[src/rtl/hilo_muldiv.sv]
// Iterative 32-bit multiply/divide unit owning the HI/LO registers.
// Each operation takes 33 clocks: 32 shift-add or restoring-divide steps on magnitudes, then one sign-fix step.
module hilo_muldiv #(
  parameter int WIDTH = 32,
  parameter int CNT_W = 6
) (
  input  logic             clk,
  input  logic             rst,
  input  logic             start,
  input  logic [1:0]       op,
  input  logic [WIDTH-1:0] rs_val,
  input  logic [WIDTH-1:0] rt_val,
  input  logic             mthi,
  input  logic             mtlo,
  output logic             busy,
  output logic             done,
  output logic [WIDTH-1:0] hi,
  output logic [WIDTH-1:0] lo
);

  typedef enum logic [1:0] {S_IDLE, S_RUN, S_FIX} state_t;

  state_t               state_q, state_d;
  logic [CNT_W-1:0]     cnt_q, cnt_d;
  logic                 done_q, done_d;
  logic [WIDTH-1:0]     hi_q, hi_d, lo_q, lo_d;
  logic [2*WIDTH-1:0]   acc_q, acc_d;
  logic [WIDTH-1:0]     b_q, b_d;
  logic                 sa_q, sa_d, sb_q, sb_d, div_q, div_d, dz_q, dz_d;

  logic                 op_signed;
  logic [WIDTH-1:0]     rs_mag, rt_mag;
  logic [WIDTH:0]       mul_sum, div_r;
  logic                 div_ge;
  logic [WIDTH-1:0]     div_rem;
  logic [2*WIDTH-1:0]   prod_fix;
  logic [WIDTH-1:0]     quo_fix, rem_fix;

  function automatic logic [WIDTH-1:0] cond_neg(input logic [WIDTH-1:0] v, input logic n);
    return n ? -v : v;
  endfunction

  function automatic logic [2*WIDTH-1:0] cond_neg_wide(input logic [2*WIDTH-1:0] v, input logic n);
    return n ? -v : v;
  endfunction

  always_comb begin
    state_d = state_q;
    cnt_d   = cnt_q;
    done_d  = 1'b0;
    hi_d    = hi_q;
    lo_d    = lo_q;
    acc_d   = acc_q;
    b_d     = b_q;
    sa_d    = sa_q;
    sb_d    = sb_q;
    div_d   = div_q;
    dz_d    = dz_q;

    op_signed = ~op[0];
    rs_mag    = cond_neg(rs_val, op_signed & rs_val[WIDTH-1]);
    rt_mag    = cond_neg(rt_val, op_signed & rt_val[WIDTH-1]);

    // acc holds {partial product, multiplier} for mult and {remainder, dividend/quotient} for div
    mul_sum = {1'b0, acc_q[2*WIDTH-1:WIDTH]} + (acc_q[0] ? {1'b0, b_q} : '0);
    div_r   = acc_q[2*WIDTH-1:WIDTH-1];
    div_ge  = div_r >= {1'b0, b_q};
    div_rem = div_r[WIDTH-1:0] - b_q;

    prod_fix = cond_neg_wide(acc_q, sa_q ^ sb_q);
    quo_fix  = dz_q ? '1 : cond_neg(acc_q[WIDTH-1:0], sa_q ^ sb_q);
    rem_fix  = cond_neg(acc_q[2*WIDTH-1:WIDTH], sa_q);

    case (state_q)
      S_IDLE: begin
        if (start) begin
          sa_d    = op_signed & rs_val[WIDTH-1];
          sb_d    = op_signed & rt_val[WIDTH-1];
          div_d   = op[1];
          dz_d    = op[1] & (rt_val == '0);
          acc_d   = op[1] ? {{WIDTH{1'b0}}, rs_mag} : {{WIDTH{1'b0}}, rt_mag};
          b_d     = op[1] ? rt_mag : rs_mag;
          cnt_d   = '0;
          state_d = S_RUN;
        end else begin
          if (mthi) hi_d = rs_val;
          if (mtlo) lo_d = rs_val;
        end
      end
      S_RUN: begin
        if (div_q)
          acc_d = div_ge ? {div_rem, acc_q[WIDTH-2:0], 1'b1}
                         : {div_r[WIDTH-1:0], acc_q[WIDTH-2:0], 1'b0};
        else
          acc_d = {mul_sum, acc_q[WIDTH-1:1]};
        cnt_d = cnt_q + 1'b1;
        if (cnt_q == CNT_W'(WIDTH - 1)) state_d = S_FIX;
      end
      S_FIX: begin
        hi_d    = div_q ? rem_fix : prod_fix[2*WIDTH-1:WIDTH];
        lo_d    = div_q ? quo_fix : prod_fix[WIDTH-1:0];
        done_d  = 1'b1;
        state_d = S_IDLE;
      end
      default: state_d = S_IDLE;
    endcase
  end

  always_ff @(posedge clk or posedge rst) begin
    if (rst) begin
      state_q <= S_IDLE;
      cnt_q   <= '0;
      done_q  <= 1'b0;
      hi_q    <= '0;
      lo_q    <= '0;
    end else begin
      state_q <= state_d;
      cnt_q   <= cnt_d;
      done_q  <= done_d;
      hi_q    <= hi_d;
      lo_q    <= lo_d;
    end
  end

  // Operand/accumulator path is only consumed after a start, so it carries no reset
  always_ff @(posedge clk) begin
    acc_q <= acc_d;
    b_q   <= b_d;
    sa_q  <= sa_d;
    sb_q  <= sb_d;
    div_q <= div_d;
    dz_q  <= dz_d;
  end

  assign busy = (state_q != S_IDLE);
  assign done = done_q;
  assign hi   = hi_q;
  assign lo   = lo_q;

endmodule

[config.mk]
export PLATFORM = ihp-sg13g2
export DESIGN_NAME = hilo_muldiv
export DESIGN_NICKNAME = d
export VERILOG_FILES = /design/src/rtl/hilo_muldiv.sv
export SDC_FILE = /design/constraint.sdc
export NUM_CORES = 1
export LEC_CHECK = 0
export ABC_AREA = 1
export BUFFER_PORTS_ARGS = -buffer_cell sg13g2_buf_2
export CAP_MARGIN = 10
export CORE_UTILIZATION = 30
export CTS_CLUSTER_DIAMETER = 40
export DETAILED_ROUTE_END_ITERATION = 8
export SETUP_SLACK_MARGIN = 0.4
export SYNTH_ARGS = -nofsm -noshare
export SYNTH_HDL_FRONTEND = slang
export SYNTH_SLANG_ARGS = --single-unit
[constraint.sdc]
create_clock -name clk -period 8.8 [get_ports clk]
set_input_delay 1.76 -clock clk [delete_from_list [all_inputs] [get_ports clk]]
set_output_delay 1.76 -clock clk [all_outputs]
set_load 0.01 [all_outputs]
# ---- Yosys cells after proc, flatten, opt, wreduce, memory -nomap -nowiden
# Cells that the tools add are included.
dict set report totals {
  register_bits 173
  in_bits 71
  output_inout_bits 66
  elab_cells 70
}
dict set report classes {
  n_addsub 8
  magnitude_cmp 1
  n_eq_ne 8
  mux 27
  n_bitwise 5
  reduce_logical 10
}
# op n
set ops {}
lappend ops {{$mux W32} 14}
lappend ops {{$mux W64} 4}
lappend ops {{$neg A32 Y32} 4}
lappend ops {{$pmux W32 S2} 2}
lappend ops {{$pmux W64 S2} 1}
lappend ops {{$neg A64 Y64} 1}
lappend ops {{$add A32 B32 Y33} 1}
lappend ops {{$ge A33 B32 Y1} 1}
lappend ops {{$logic_not A32 Y1} 1}
lappend ops {{$sub A32 B32 Y32} 1}
lappend ops {{$pmux W6 S2} 1}
lappend ops {{$ne A2 B2 Y1 const B} 5}
lappend ops {{$add A6 B1 Y6 const B} 1}
lappend ops {{$eq A6 B5 Y1 const B} 1}
lappend ops {{$mux W6} 1}
lappend ops {{$reduce_and A2 Y1} 3}
lappend ops {{$reduce_and A3 Y1} 2}
lappend ops {{$reduce_bool A2 Y1} 3}
lappend ops {{$mux W2} 2}
lappend ops {{$pmux W2 S2} 1}
lappend ops {{$and A1 B1 Y1} 3}
lappend ops {{$eq A2 B1 Y1 const B} 1}
lappend ops {{$eq A2 B2 Y1 const B} 1}
lappend ops {{$logic_not A2 Y1} 1}
lappend ops {{3 further kinds} 3}

# ---- Logic depth before layout (Yosys ltp)
# Gate-level depths: netlist of run 1.
dict set report logic_depth {
  word_depth 6
  depth_mapped 44
  mapped_depth_nobuf 43
}

# ---- Worst setup path after synthesis of run 1
# OpenSTA, ideal clock, no wires.
dict set report synth_timing {
  path_type {input -> register}
  startpoint {input rs_val[0]}
  endpoint {register acc_q[30]}
  setup_ns 0.128
  arrival_ns 4.562
  required_ns 8.672
  setup_slack_ns 4.110
  cell_stages 38
  n_path_buf 2
  cell_sequence {buf_4 > inv_2 > nand3_1 > or2_1 > buf_1 > nor3_1 > nand3_1 > or2_1 > nor2_2 > inv_1 > nor3_1 > nand2b_1 > nor2_1 > inv_1 > nor3_1 > inv_1 > nor2_1 > nand2b_1 > [2 not listed] > nor3_2 > inv_1 > nor2_1 > nand2b_1 > nor2_1 > inv_1 > nor2_1 > inv_1 > nor3_2 > nand2b_1 > nor2_1 > nand2b_1 > nand2_1 > xnor2_1 > nand2b_1 > and2_1 > o21ai_1 > a22oi_1}
}
dict set report synth_between {
  elab_chain_len 5
}
# item line_no
set synth_rtl {}
lappend synth_rtl {{start, declared} 11} ;# input logic [WIDTH-1:0] rs_val,
lappend synth_rtl {{$neg A32 Y32} 40} ;# return n ? -v : v;
lappend synth_rtl {{$mux W32} 40}
lappend synth_rtl {{$mux W32} 81} ;# acc_d = op[1] ? {{WIDTH{1'b0}}, rs_mag} : {{WIDTH{1'b0}}, rt_mag};
lappend synth_rtl {{$mux W64} 76} ;# if (start) begin
lappend synth_rtl {{$pmux W64 S2} 74} ;# case (state_q)
lappend synth_rtl {{end signal, assigned} 127} ;# acc_q <= acc_d;
lappend synth_rtl {{end, declared} 27} ;# logic [2*WIDTH-1:0] acc_q, acc_d;
# No other way between the ends. The select of a mux whose other input is x is not followed.
# A chain may end at the register's enable or synchronous reset.

# ---- Worst setup path in the final report of run 1
dict set report layout_timing {
  startpoint {input rt_val[0]}
  endpoint {register acc_q[31]}
}
dict set report layout_between {
  elab_chain_len 5
}
# item line_no
set layout_rtl {}
lappend layout_rtl {{start, declared} 12} ;# input logic [WIDTH-1:0] rt_val,
lappend layout_rtl {{$neg A32 Y32} 40}
lappend layout_rtl {{$mux W32} 40}
lappend layout_rtl {{$mux W32} 81}
lappend layout_rtl {{$mux W64} 76}
lappend layout_rtl {{$pmux W64 S2} 74}
# No other way between the ends. The select of a mux whose other input is x is not followed.

==> metrics.txt, run 1 <==
# TYPE chip_impl_metric gauge
chip_impl_info{name="run_status",value="finished with violations"} 1
chip_impl_info{name="failed_checks",value="max-fanout violations"} 1
chip_impl_metric{name="grt_use_total",unit="%"} 8.57
chip_impl_metric{name="areaGrowthSynthToFinish",unit="%"} 14.3
chip_impl_metric{name="critical_path.max_stage_delay",unit="ns"} 0.25
chip_impl_metric{name="switching_part_of_the_total_power",unit="%"} 39.2
chip_impl_metric{name="tightest_slew",unit="ns"} 0.505
chip_impl_info{name="clk_root_buffer_cell",value="sg13g2_buf_16"} 1
chip_impl_info{name="timing.critical_path.mode_cell",value="sg13g2_nor2_1"} 1
chip_impl_metric{name="detailedRoute.firstPassIterationCount",unit=""} 5
chip_impl_metric{name="power_per_cell_area",unit="nW/µm²"} 179
chip_impl_metric{name="critical_path_required",unit="ns"} 8.96
chip_impl_metric{name="postSynthRegisterBits",unit=""} 173
chip_impl_metric{name="maximum_number_of_pins_on_one_net_before_global_route_repair",unit=""} 17
chip_impl_info{name="most-common-layout-cells",value="sg13g2_nand2_1, sg13g2_inv_1, sg13g2_o21ai_1"} 1
chip_impl_metric{name="share_comb_of_total_power",unit="%"} 45.0
chip_impl_metric{name="setup_viol",unit=""} 0
chip_impl_metric{name="critical_path_maximum_fanout",unit=""} 4
chip_impl_info{name="timing.critical_path.from_type",value="input pin"} 1
chip_impl_metric{name="hold-worst-slack",unit="ns"} 0.295
chip_impl_metric{name="routed_via_density",unit=""} 6.22
chip_impl_metric{name="tapcell.inserted",unit=""} 0
chip_impl_metric{name="placed_area",unit="µm²"} 27800
chip_impl_metric{name="final_layout_size_suffix_gt1_share",unit="%"} 9.30
chip_impl_metric{name="postLayoutCellArea",unit="µm²"} 30100
chip_impl_metric{name="synth_seq_area_share",unit="%"} 32.2
chip_impl_metric{name="fin_worst_skew",unit="ns"} 0.0297
chip_impl_metric{name="critPathArrivalTime",unit="ns"} 5.48
chip_impl_metric{name="detail-route-antenna-nets",unit=""} 0
chip_impl_metric{name="finalSetupTns",unit="ns"} 0
chip_impl_metric{name="drv_fanout",unit=""} 1
chip_impl_metric{name="gpl.final_weighted_congestion",unit=""} 0.489
chip_impl_metric{name="nNetsFinal",unit=""} 2566
chip_impl_info{name="dominant_delay_contributor_by_cell_family_on_the_critical_path",value="simple AND/OR/NAND/NOR gates"} 1
chip_impl_metric{name="yosys_warnings",unit=""} 1
chip_impl_metric{name="fp.dieH",unit="µm"} 331
chip_impl_metric{name="dr_wl_metal3",unit="mm"} 34.9
chip_impl_info{name="crit_path_end_kind",value="register"} 1
chip_impl_metric{name="clkPwrFrac",unit="%"} 21.2
chip_impl_info{name="critical_path_class",value="input pin to register"} 1
chip_impl_metric{name="cts_inserted_buffers",unit=""} 49
chip_impl_metric{name="top_level_ports",unit=""} 137
chip_impl_metric{name="fmax",unit="MHz"} 188
chip_impl_metric{name="timing.max_slew.rel_slack",unit="%"} 79.9
chip_impl_metric{name="dieWidth",unit="µm"} 331
chip_impl_metric{name="ir_drop_worst_vdd",unit="µV"} 6310
chip_impl_info{name="tritoncts",value="done"} 1
chip_impl_metric{name="cp_num_buf_inv",unit=""} 15
chip_impl_metric{name="synth.cell_area",unit="µm²"} 26300
chip_impl_info{name="final_common_cell",value="sg13g2_nand2_1"} 1
chip_impl_metric{name="cts.hold.buffers_added",unit=""} 0
chip_impl_info{name="crit_path_top_delay_cell",value="sg13g2_nand3_1"} 1
chip_impl_metric{name="report.final.hold_viol_count",unit=""} 0
chip_impl_metric{name="dp_cells",unit=""} 2444
chip_impl_metric{name="layout_worst_path_cycle_share",unit="%"} 60.4
chip_impl_metric{name="fin_total_pwr",unit="µW"} 5390
chip_impl_metric{name="post_drt_wl_per_cell",unit="µm"} 28.9
chip_impl_info{name="hold_class",value="register to register"} 1
chip_impl_metric{name="floorplan.rows",unit=""} 77
chip_impl_metric{name="drt-metal2-wl",unit="mm"} 34.4
chip_impl_metric{name="effective_utilization_at_floorplan",unit="%"} 30.6
chip_impl_metric{name="place.port_buffers",unit=""} 136
chip_impl_metric{name="hpwl",unit="mm"} 59.9
chip_impl_metric{name="numClockSinks",unit=""} 173
chip_impl_metric{name="number_of_global_route_vias_before_repair",unit=""} 15470
chip_impl_metric{name="floorplan.die_area",unit="µm²"} 110000
chip_impl_metric{name="clockBufferDepth",unit=""} 3
chip_impl_metric{name="detail_route.drc_violations",unit=""} 0
chip_impl_metric{name="yosysUniqueCellTypes",unit=""} 37
chip_impl_metric{name="drv_slew",unit=""} 0
chip_impl_metric{name="wl_final",unit="mm"} 72.4
chip_impl_info{name="grt_setup_unrepaired",value="no"} 1
chip_impl_metric{name="finish.cell_count_without_fillers",unit=""} 2506
chip_impl_metric{name="power_frac_seq",unit="%"} 33.8
chip_impl_metric{name="post_cts.resized_instances",unit=""} 0
chip_impl_metric{name="grt_remaining_overflow",unit=""} 0
chip_impl_metric{name="clk_pin_slew",unit="ns"} 0.02
chip_impl_metric{name="fp.coreArea",unit="µm²"} 86100
chip_impl_metric{name="p_int",unit="µW"} 3270
chip_impl_metric{name="min_period",unit="ns"} 5.31
chip_impl_metric{name="cts_setup_buffers",unit=""} 0
chip_impl_metric{name="drt_iter0_drc",unit=""} 1079
chip_impl_metric{name="diodes",unit=""} 0
chip_impl_metric{name="post_synthesis_cell_count",unit=""} 2251
chip_impl_metric{name="grt_first_pass_wirelength",unit="mm"} 108
chip_impl_metric{name="grt_antenna_before_repair",unit=""} 0
chip_impl_metric{name="routed-wl-metal4",unit="mm"} 2.98
chip_impl_metric{name="latest_clock_arrival_within_the_worst_skew_pair",unit="ns"} 0.31
chip_impl_metric{name="max_cap_violations",unit=""} 0
chip_impl_metric{name="synthesis.area_per_instance",unit="µm²"} 11.7
chip_impl_metric{name="routed-via-count",unit=""} 15595
chip_impl_metric{name="htreeDepth",unit=""} 5
chip_impl_metric{name="p_leak",unit="µW"} 3.62
chip_impl_metric{name="netSwitchingPower",unit="µW"} 2110
state kept, by name, summed over array words and instances (netlist names):
| signal | flops |
|---|---|
| state_q | 2 |
| div_q | 1 |
| done | 1 |
| hi | 32 |
| dz_q | 1 |
| sa_q | 1 |
| lo | 32 |
| b_q | 32 |
| sb_q | 1 |
| cnt_q | 6 |
| acc_q | 64 |
Yosys cell counts:
library cell / n / area share, %
sg13g2_nand2_1: 358 / 9.9
sg13g2_nor3_2: 6 / 0.37
sg13g2_nor2_1: 168 / 4.6
sg13g2_nand2b_1: 56 / 1.9
sg13g2_a22oi_1: 121 / 5.0
sg13g2_and2_1: 5 / 0.17
sg13g2_buf_2: 7 / 0.24
sg13g2_tiehi: 1 / 0.028
sg13g2_and3_1: 1 / 0.048
sg13g2_buf_8: 5 / 0.45
sg13g2_dfrbpq_1: 173 / 32
sg13g2_nor2_2: 13 / 0.54
sg13g2_inv_2: 10 / 0.28
sg13g2_a21oi_1: 244 / 8.4
sg13g2_xor2_1: 41 / 2.3
sg13g2_nor4_2: 2 / 0.17
sg13g2_buf_1: 185 / 5.1
sg13g2_inv_4: 1 / 0.041
sg13g2_or2_1: 6 / 0.21
sg13g2_nand2b_2: 2 / 0.11
sg13g2_nor3_1: 54 / 1.9
sg13g2_xnor2_1: 66 / 3.6
sg13g2_nor4_1: 12 / 0.50
sg13g2_inv_16: 1 / 0.13
sg13g2_a221oi_1: 3 / 0.17
sg13g2_a21oi_2: 6 / 0.33
sg13g2_a21o_1: 10 / 0.48
sg13g2_o21ai_1: 252 / 8.7
sg13g2_dlygate4sd2_1: 1 / 0.055
sg13g2_buf_4: 1 / 0.055
sg13g2_nand3_1: 126 / 4.3
sg13g2_nand3b_1: 12 / 0.58
sg13g2_inv_1: 264 / 5.5
sg13g2_nand2_2: 7 / 0.29
sg13g2_nor2b_1: 26 / 0.90
sg13g2_buf_16: 2 / 0.34
sg13g2_nand4_1: 3 / 0.12
per-stage QoR:
step           setup WS [ns]  utilization [%]
5_1_grt                 2.91             34.9
3_3_place_gp            3.23             32.3
2_1_floorplan           4.11                -
4_1_cts                 3.51             34.9
6_report                3.49             34.9
3_5_place_dp            3.21             32.3
layout make-up:
class,count,area (µm²)
clock buffers,49,2220
clock inverters,13,70.8
fillers,5814,56000
inverters,276,1550
multi-input cells,1600,14600
flip-flops and latches,173,8480
tie cells,100,726
repair buffers,295,2390
tightest hold or removal path, cell delays in order, from the launching register on:
cell and delay [ns]:
sg13g2_dfrbpq_1 0.17, sg13g2_inv_1 0.03, sg13g2_a22oi_1 0.05
final timing paths:
check / startpoint / end / slack, ns / cells past startpoint
max in group asynchronous: rst / hi[23]$_DFFE_PP0P_ / 5.88 / 6
worst min-delay path: hi[14]$_DFFE_PP0P_ / hi[14]$_DFFE_PP0P_ / 0.29 / 2
worst max-delay path: rt_val[0] / acc_q[31]$_DFFE_PP_ / 3.49 / 44
min in group asynchronous: rst / lo[0]$_DFFE_PP0P_ / 1.82 / 2
worst max register to register: acc_q[0]$_DFFE_PP_ / hi[29]$_DFFE_PP0P_ / 4.19 / 36
worst min register to register: hi[14]$_DFFE_PP0P_ / hi[14]$_DFFE_PP0P_ / 0.29 / 2
power by group through the flow:
stage / clock (µW) / sequential, µW / combinational (µW)
2_1_floorplan: 0 / 1680 / 1870
3_3_place_gp: 0 / 1820 / 2350
3_5_place_dp: 0 / 1820 / 2380
4_1_cts: 1150 / 1820 / 2390
5_1_grt: 1180 / 1850 / 2720
6_report: 1140 / 1820 / 2420
metal layers:
layer   share of wire (%)  GRT usage, %  vias up
Metal3                 48          15.0      449
Metal5               0.15        0.0410        -
Metal2                 48          19.3     7236
Metal1                  -             -     7906
Metal4                4.1         0.197        4
kinds of logic after synthesis:
logic type,after synthesis,synth area share (%)
buffers and inverters,477,12.2
flip-flops,173,32.2
AND/OR/NAND/NOR,857,26.6
AO/OA/AOI/OAI,636,23.1
XOR/XNOR,107,5.90
other,1,0.0276
Note: power is estimated with default switching activity, not from simulation.
==> inputs of run 2 (changes only) <==
clock period = 5.1 ns   (was 8.8 ns; I/O delays follow)
==> run 2 against run 1 <==
The flow still finishes with violations (max-fanout violations); largest power group unchanged; flip-flop and latch count stayed put; utilization is 0.14 points higher; via count is 0.48% lower; clock power is 72% higher; routed wire length is 0.82% higher; first-iteration DRC count is 5.4% higher; sequential share of layout area is 0.11 points lower; critical path depth is 1 higher.
==> metrics.txt, run 2 (same netlist as run 1, synthesis figures left out) <==
# TYPE chip_impl_metric gauge
chip_impl_info{name="run_status",value="finished with violations"} 1
chip_impl_info{name="failed_checks",value="max-fanout violations"} 1
chip_impl_metric{name="diodes",unit=""} 0
chip_impl_metric{name="wl_final",unit="mm"} 73.0
chip_impl_metric{name="fin_worst_skew",unit="ns"} 0.0209
chip_impl_info{name="critical_path_class",value="input pin to register"} 1
chip_impl_metric{name="p_leak",unit="µW"} 3.62
chip_impl_metric{name="clk_pin_slew",unit="ns"} 0.02
chip_impl_metric{name="post_drt_wl_per_cell",unit="µm"} 29.0
chip_impl_metric{name="htreeDepth",unit=""} 5
chip_impl_metric{name="gpl.final_weighted_congestion",unit=""} 0.488
chip_impl_metric{name="ir_drop_worst_vdd",unit="µV"} 7750
chip_impl_metric{name="detailedRoute.firstPassIterationCount",unit=""} 5
chip_impl_metric{name="floorplan.die_area",unit="µm²"} 110000
chip_impl_info{name="final_common_cell",value="sg13g2_nand2_1"} 1
chip_impl_metric{name="grt_antenna_before_repair",unit=""} 0
chip_impl_metric{name="power_per_cell_area",unit="nW/µm²"} 307
chip_impl_metric{name="layout_worst_path_cycle_share",unit="%"} 85.8
chip_impl_info{name="crit_path_end_kind",value="register"} 1
chip_impl_metric{name="routed_via_density",unit=""} 6.17
chip_impl_info{name="most-common-layout-cells",value="sg13g2_nand2_1, sg13g2_inv_1, sg13g2_o21ai_1"} 1
chip_impl_metric{name="dr_wl_metal3",unit="mm"} 35.3
chip_impl_metric{name="final_layout_size_suffix_gt1_share",unit="%"} 9.70
chip_impl_metric{name="floorplan.rows",unit=""} 77
chip_impl_metric{name="grt_use_total",unit="%"} 8.59
chip_impl_metric{name="critical_path.max_stage_delay",unit="ns"} 0.16
chip_impl_metric{name="largest_register_ff_count",unit=""} 64
chip_impl_metric{name="min_period",unit="ns"} 4.38
chip_impl_metric{name="max_cap_violations",unit=""} 0
chip_impl_metric{name="report.final.hold_viol_count",unit=""} 0
chip_impl_metric{name="hpwl",unit="mm"} 60.4
chip_impl_metric{name="fin_total_pwr",unit="µW"} 9280
chip_impl_metric{name="fp.dieH",unit="µm"} 331
chip_impl_metric{name="critical_path_required",unit="ns"} 5.27
chip_impl_info{name="grt_setup_unrepaired",value="no"} 1
chip_impl_metric{name="place.port_buffers",unit=""} 136
chip_impl_metric{name="detail-route-antenna-nets",unit=""} 0
chip_impl_metric{name="tapcell.inserted",unit=""} 0
chip_impl_metric{name="dieWidth",unit="µm"} 331
chip_impl_metric{name="clockBufferDepth",unit=""} 3
chip_impl_metric{name="grt_first_pass_wirelength",unit="mm"} 108
chip_impl_metric{name="timing.max_slew.rel_slack",unit="%"} 82.3
chip_impl_metric{name="setup_viol",unit=""} 0
chip_impl_metric{name="nNetsFinal",unit=""} 2576
chip_impl_metric{name="tightest_slew",unit="ns"} 0.444
chip_impl_info{name="top_register",value="acc_q"} 1
chip_impl_metric{name="cp_num_buf_inv",unit=""} 15
chip_impl_metric{name="drv_slew",unit=""} 0
chip_impl_metric{name="drt-metal2-wl",unit="mm"} 34.7
chip_impl_info{name="timing.critical_path.from_type",value="input pin"} 1
chip_impl_metric{name="routed-wl-metal4",unit="mm"} 2.93
chip_impl_metric{name="drt_iter0_drc",unit=""} 1137
chip_impl_metric{name="drv_fanout",unit=""} 1
chip_impl_metric{name="top_level_ports",unit=""} 137
chip_impl_info{name="tritoncts",value="done"} 1
chip_impl_metric{name="reg2reg_setup_slack",unit="ns"} 1.01
chip_impl_metric{name="latest_clock_arrival_within_the_worst_skew_pair",unit="ns"} 0.31
chip_impl_metric{name="areaGrowthSynthToFinish",unit="%"} 14.7
chip_impl_metric{name="number_of_global_route_vias_before_repair",unit=""} 15343
chip_impl_metric{name="maximum_number_of_pins_on_one_net_before_global_route_repair",unit=""} 17
chip_impl_info{name="timing.critical_path.mode_cell",value="sg13g2_inv_1"} 1
chip_impl_metric{name="numClockSinks",unit=""} 173
chip_impl_metric{name="grt_remaining_overflow",unit=""} 0
chip_impl_metric{name="postLayoutCellArea",unit="µm²"} 30200
chip_impl_metric{name="fmax",unit="MHz"} 228
chip_impl_metric{name="placed_area",unit="µm²"} 27800
chip_impl_metric{name="fp.coreArea",unit="µm²"} 86100
chip_impl_metric{name="detail_route.drc_violations",unit=""} 0
chip_impl_info{name="highest_layer",value="Metal5"} 1
chip_impl_metric{name="routed-via-count",unit=""} 15520
chip_impl_info{name="crit_path_top_delay_cell",value="sg13g2_nand3_1"} 1
chip_impl_metric{name="effective_utilization_at_floorplan",unit="%"} 30.6
chip_impl_metric{name="critical_path_maximum_fanout",unit=""} 3
chip_impl_metric{name="finalSetupTns",unit="ns"} 0
chip_impl_info{name="clk_root_buffer_cell",value="sg13g2_buf_16"} 1
chip_impl_metric{name="critPathArrivalTime",unit="ns"} 4.54
chip_impl_metric{name="cts_inserted_buffers",unit=""} 49
chip_impl_info{name="hold_class",value="register to register"} 1
chip_impl_info{name="dominant_delay_contributor_by_cell_family_on_the_critical_path",value="simple AND/OR/NAND/NOR gates"} 1
run 2: changes by cell type in the layout (fill, tap and decap cells not counted), sizes merged:
cell	delta
buf	+10
run 2: layer usage:
metal	track usage, %	vias to the layer above
Metal4	0.112	2
Metal1	-	7923
Metal2	19.4	7200
Metal5	0	-
Metal3	15.2	395
run 2: repair_timing:
action / CTS / global route
endpoints found under the hold margin: 0 / 0
hold buffers: 0 / 0
gates resized for setup: 0 / 10
endpoints found under the setup margin: 0 / 13
setup buffers: 0 / 5
run 2: final timing paths:
kind,start,end,depth (start not counted)
min in group asynchronous,rst,done$_DFF_PP0_,2
min reg2reg,hi[14]$_DFFE_PP0P_,hi[14]$_DFFE_PP0P_,2
max reg2reg,acc_q[0]$_DFFE_PP_,hi[29]$_DFFE_PP0P_,37
max in group asynchronous,rst,hi[21]$_DFFE_PP0P_,5
max,rt_val[1],acc_q[30]$_DFFE_PP_,45
min,hi[14]$_DFFE_PP0P_,hi[14]$_DFFE_PP0P_,2
run 2: final cells by class:
type                            instances  area, µm²
Fill cell                            5799      55900
Tie cell                              100        726
Inverter                              276       1550
Sequential cell                       173       8480
Clock inverter                         13       70.8
Timing Repair Buffer                  305       2470
Clock buffer                           49       2220
Multi-Input combinational cell       1600      14700
run 2: power by group:
group          internal, µW  switching (µW)
clock                  1400             556
sequential             2710             418
combinational          1540            2650
total                  5650            3620
run 2: worst register-to-register path, delay by kind of cell, from the launching register on:
kind                   cells  stage delay (ns)
and+or+nand+nor           26             2.76
AOI/OAI and AO/OA          4             0.51
buffers and inverters      7             0.39
DFF                        1             0.27
run 2: metrics by stage:
stage	utilization (%)	worst slack, ns	std cells	hold WS [ns]
after floorplan	-	1.15	2350	0.270
after global placement	32.3	0.370	2449	0.285
after detailed placement	32.3	0.370	2449	0.287
after CTS	35.0	0.667	2511	0.295
after global routing	35.1	0.377	2516	0.302
final	35.1	0.723	2516	0.294
==> inputs of run 3 (changes only) <==
CTS_BUF_LIST = sg13g2_buf_4 sg13g2_buf_8   (was unset)
==> run 3 against run 2 <==
The flow still finishes with violations (max-fanout violations); cell area is 3.6% lower; die area stayed put; combinational power hardly changed; non-clock buffer count is 1 lower; count of clock-buffer cells in the layout stayed put; global-route usage hardly changed; sequential power hardly changed; clock skew is 0.0020 ns lower; largest cell class unchanged; largest power group unchanged.
==> metrics.txt, run 3 (same netlist as run 1, synthesis figures left out) <==
# TYPE chip_impl_metric gauge
chip_impl_info{name="clk_root_buffer_cell",value="sg13g2_buf_8"} 1
chip_impl_metric{name="grt_antenna_before_repair",unit=""} 0
chip_impl_metric{name="wl_final",unit="mm"} 72.7
chip_impl_metric{name="areaGrowthSynthToFinish",unit="%"} 10.6
chip_impl_info{name="hold_class",value="register to register"} 1
chip_impl_metric{name="effective_utilization_at_floorplan",unit="%"} 30.6
chip_impl_info{name="critical_path_class",value="input pin to register"} 1
chip_impl_metric{name="routed-via-count",unit=""} 15576
chip_impl_metric{name="floorplan.die_area",unit="µm²"} 110000
chip_impl_metric{name="largest_register_ff_count",unit=""} 64
chip_impl_metric{name="cts.hold.buffers_added",unit=""} 0
chip_impl_metric{name="layout_worst_path_cycle_share",unit="%"} 84.6
chip_impl_metric{name="placed_area",unit="µm²"} 27800
chip_impl_metric{name="numClockSinks",unit=""} 173
chip_impl_metric{name="p_leak",unit="µW"} 3.65
chip_impl_metric{name="drv_slew",unit=""} 0
chip_impl_metric{name="tightest_slew",unit="ns"} 0.459
chip_impl_metric{name="critical_path_maximum_fanout",unit=""} 3
chip_impl_metric{name="tapcell.inserted",unit=""} 0
chip_impl_info{name="busiest_layer",value="Metal2"} 1
chip_impl_info{name="top_register",value="acc_q"} 1
chip_impl_metric{name="detail_route.drc_violations",unit=""} 0
chip_impl_info{name="failed_checks",value="max-fanout violations"} 1
chip_impl_metric{name="clockBufferDepth",unit=""} 3
chip_impl_metric{name="maximum_number_of_pins_on_one_net_before_global_route_repair",unit=""} 17
chip_impl_metric{name="number_of_global_route_vias_before_repair",unit=""} 15298
chip_impl_metric{name="min_period",unit="ns"} 4.31
chip_impl_metric{name="routed_via_density",unit=""} 6.19
chip_impl_info{name="most-common-layout-cells",value="sg13g2_nand2_1, sg13g2_inv_1, sg13g2_o21ai_1"} 1
chip_impl_metric{name="critical_path_required",unit="ns"} 5.30
chip_impl_metric{name="globalRoutemetal2Util",unit="%"} 19.3
chip_impl_metric{name="dieWidth",unit="µm"} 331
chip_impl_info{name="final_common_cell",value="sg13g2_nand2_1"} 1
chip_impl_info{name="run_status",value="finished with violations"} 1
chip_impl_metric{name="postLayoutCellArea",unit="µm²"} 29100
chip_impl_metric{name="fin_worst_skew",unit="ns"} 0.0189
chip_impl_metric{name="gpl.final_weighted_congestion",unit=""} 0.488
chip_impl_metric{name="finalSetupTns",unit="ns"} 0
chip_impl_info{name="crit_path_top_delay_cell",value="sg13g2_nand3_1"} 1
chip_impl_metric{name="hold_depth",unit=""} 2
chip_impl_metric{name="grt_use_total",unit="%"} 8.56
chip_impl_metric{name="timing.max_slew.rel_slack",unit="%"} 81.7
chip_impl_metric{name="hpwl",unit="mm"} 60.4
chip_impl_metric{name="final_layout_size_suffix_gt1_share",unit="%"} 9.62
chip_impl_metric{name="critical_path.max_stage_delay",unit="ns"} 0.16
chip_impl_metric{name="floorplan.rows",unit=""} 77
chip_impl_metric{name="detailedRoute.firstPassIterationCount",unit=""} 5
chip_impl_info{name="grt_setup_unrepaired",value="no"} 1
chip_impl_info{name="tritoncts",value="done"} 1
chip_impl_metric{name="setup_viol",unit=""} 0
chip_impl_metric{name="latest_clock_arrival_within_the_worst_skew_pair",unit="ns"} 0.33
chip_impl_info{name="timing.critical_path.from_type",value="input pin"} 1
chip_impl_metric{name="grt_remaining_overflow",unit=""} 0
chip_impl_metric{name="critPathArrivalTime",unit="ns"} 4.51
chip_impl_metric{name="drt_iter0_drc",unit=""} 1075
chip_impl_metric{name="post_drt_wl_per_cell",unit="µm"} 28.9
chip_impl_metric{name="nNetsFinal",unit=""} 2575
chip_impl_metric{name="fp.dieH",unit="µm"} 331
chip_impl_metric{name="htreeDepth",unit=""} 5
chip_impl_metric{name="ir_drop_worst_vdd",unit="µV"} 16800
chip_impl_metric{name="report.final.hold_viol_count",unit=""} 0
chip_impl_metric{name="clk_pin_slew",unit="ns"} 0.03
chip_impl_metric{name="diodes",unit=""} 0
chip_impl_metric{name="cts_inserted_buffers",unit=""} 49
chip_impl_metric{name="metal3_track_usage_gr",unit="%"} 15.2
chip_impl_metric{name="fp.coreArea",unit="µm²"} 86100
chip_impl_metric{name="max_cap_violations",unit=""} 0
chip_impl_metric{name="place.port_buffers",unit=""} 136
chip_impl_metric{name="power_per_cell_area",unit="nW/µm²"} 291
chip_impl_metric{name="top_level_ports",unit=""} 137
chip_impl_metric{name="detail-route-antenna-nets",unit=""} 0
chip_impl_metric{name="fmax",unit="MHz"} 232
chip_impl_metric{name="globalRoutemetal4Util",unit="%"} 0.0387
chip_impl_metric{name="grt_first_pass_wirelength",unit="mm"} 108
chip_impl_metric{name="ff2ff_path_depth",unit=""} 37
chip_impl_info{name="crit_path_end_kind",value="register"} 1
chip_impl_metric{name="drv_fanout",unit=""} 1
-- run 3: worst paths after layout --
path | from | end | slack, ns
worst max-delay path | rt_val[1] | acc_q[30]$_DFFE_PP_ | 0.79
max in group asynchronous | rst | hi[18]$_DFFE_PP0P_ | 3.06
worst max register to register | acc_q[0]$_DFFE_PP_ | hi[29]$_DFFE_PP0P_ | 0.99
worst min register to register | hi[22]$_DFFE_PP0P_ | hi[22]$_DFFE_PP0P_ | 0.29
min in group asynchronous | rst | done$_DFF_PP0_ | 1.21
worst min-delay path | hi[22]$_DFFE_PP0P_ | hi[22]$_DFFE_PP0P_ | 0.29
-- run 3: final cells by class --
class                   count  area [µm²]
fillers                  5899       56900
multi-input cells        1600       14700
flip-flops and latches    173        8480
repair buffers            304        2460
inverters                 276        1550
clock buffers              49        1160
tie cells                 100         726
clock inverters            13        70.8
-- run 3: per-stage QoR --
stage	util, %	hold WS [ns]	total power (µW)	setup slack (ns)	instances
after detailed placement	32.3	0.287	7250	0.370	2449
final	33.8	0.294	8470	0.786	2515
after CTS	33.7	0.296	8420	0.701	2511
after global routing	33.8	0.304	9120	0.390	2515
after global placement	32.3	0.285	7210	0.370	2449
after floorplan	-	0.270	6140	1.15	2350
-- run 3: critical path, delay by kind of cell --
kind | cells | cell delay [ns]
xor+xnor | 1 | 0.12
simple gates | 27 | 2.41
compound gates | 2 | 0.16
buf+inv | 15 | 0.80
-- run 3: where the power goes --
group	switching (µW)	internal, µW	total, µW
combinational	2640	1540	4180
clock	446	712	1160
sequential	416	2710	3120
-- run 3: per-layer routing --
metal	share of wire [%]	wire, µm
Metal5	0.032	23
Metal2	47	34200
Metal3	49	35300
Metal4	4.3	3150
-- run 3: repair_timing --
action                     in CTS  in global routing
setup buffers                   0                  4
setup endpoints to repair       0                 11
gates resized for setup         0                  8
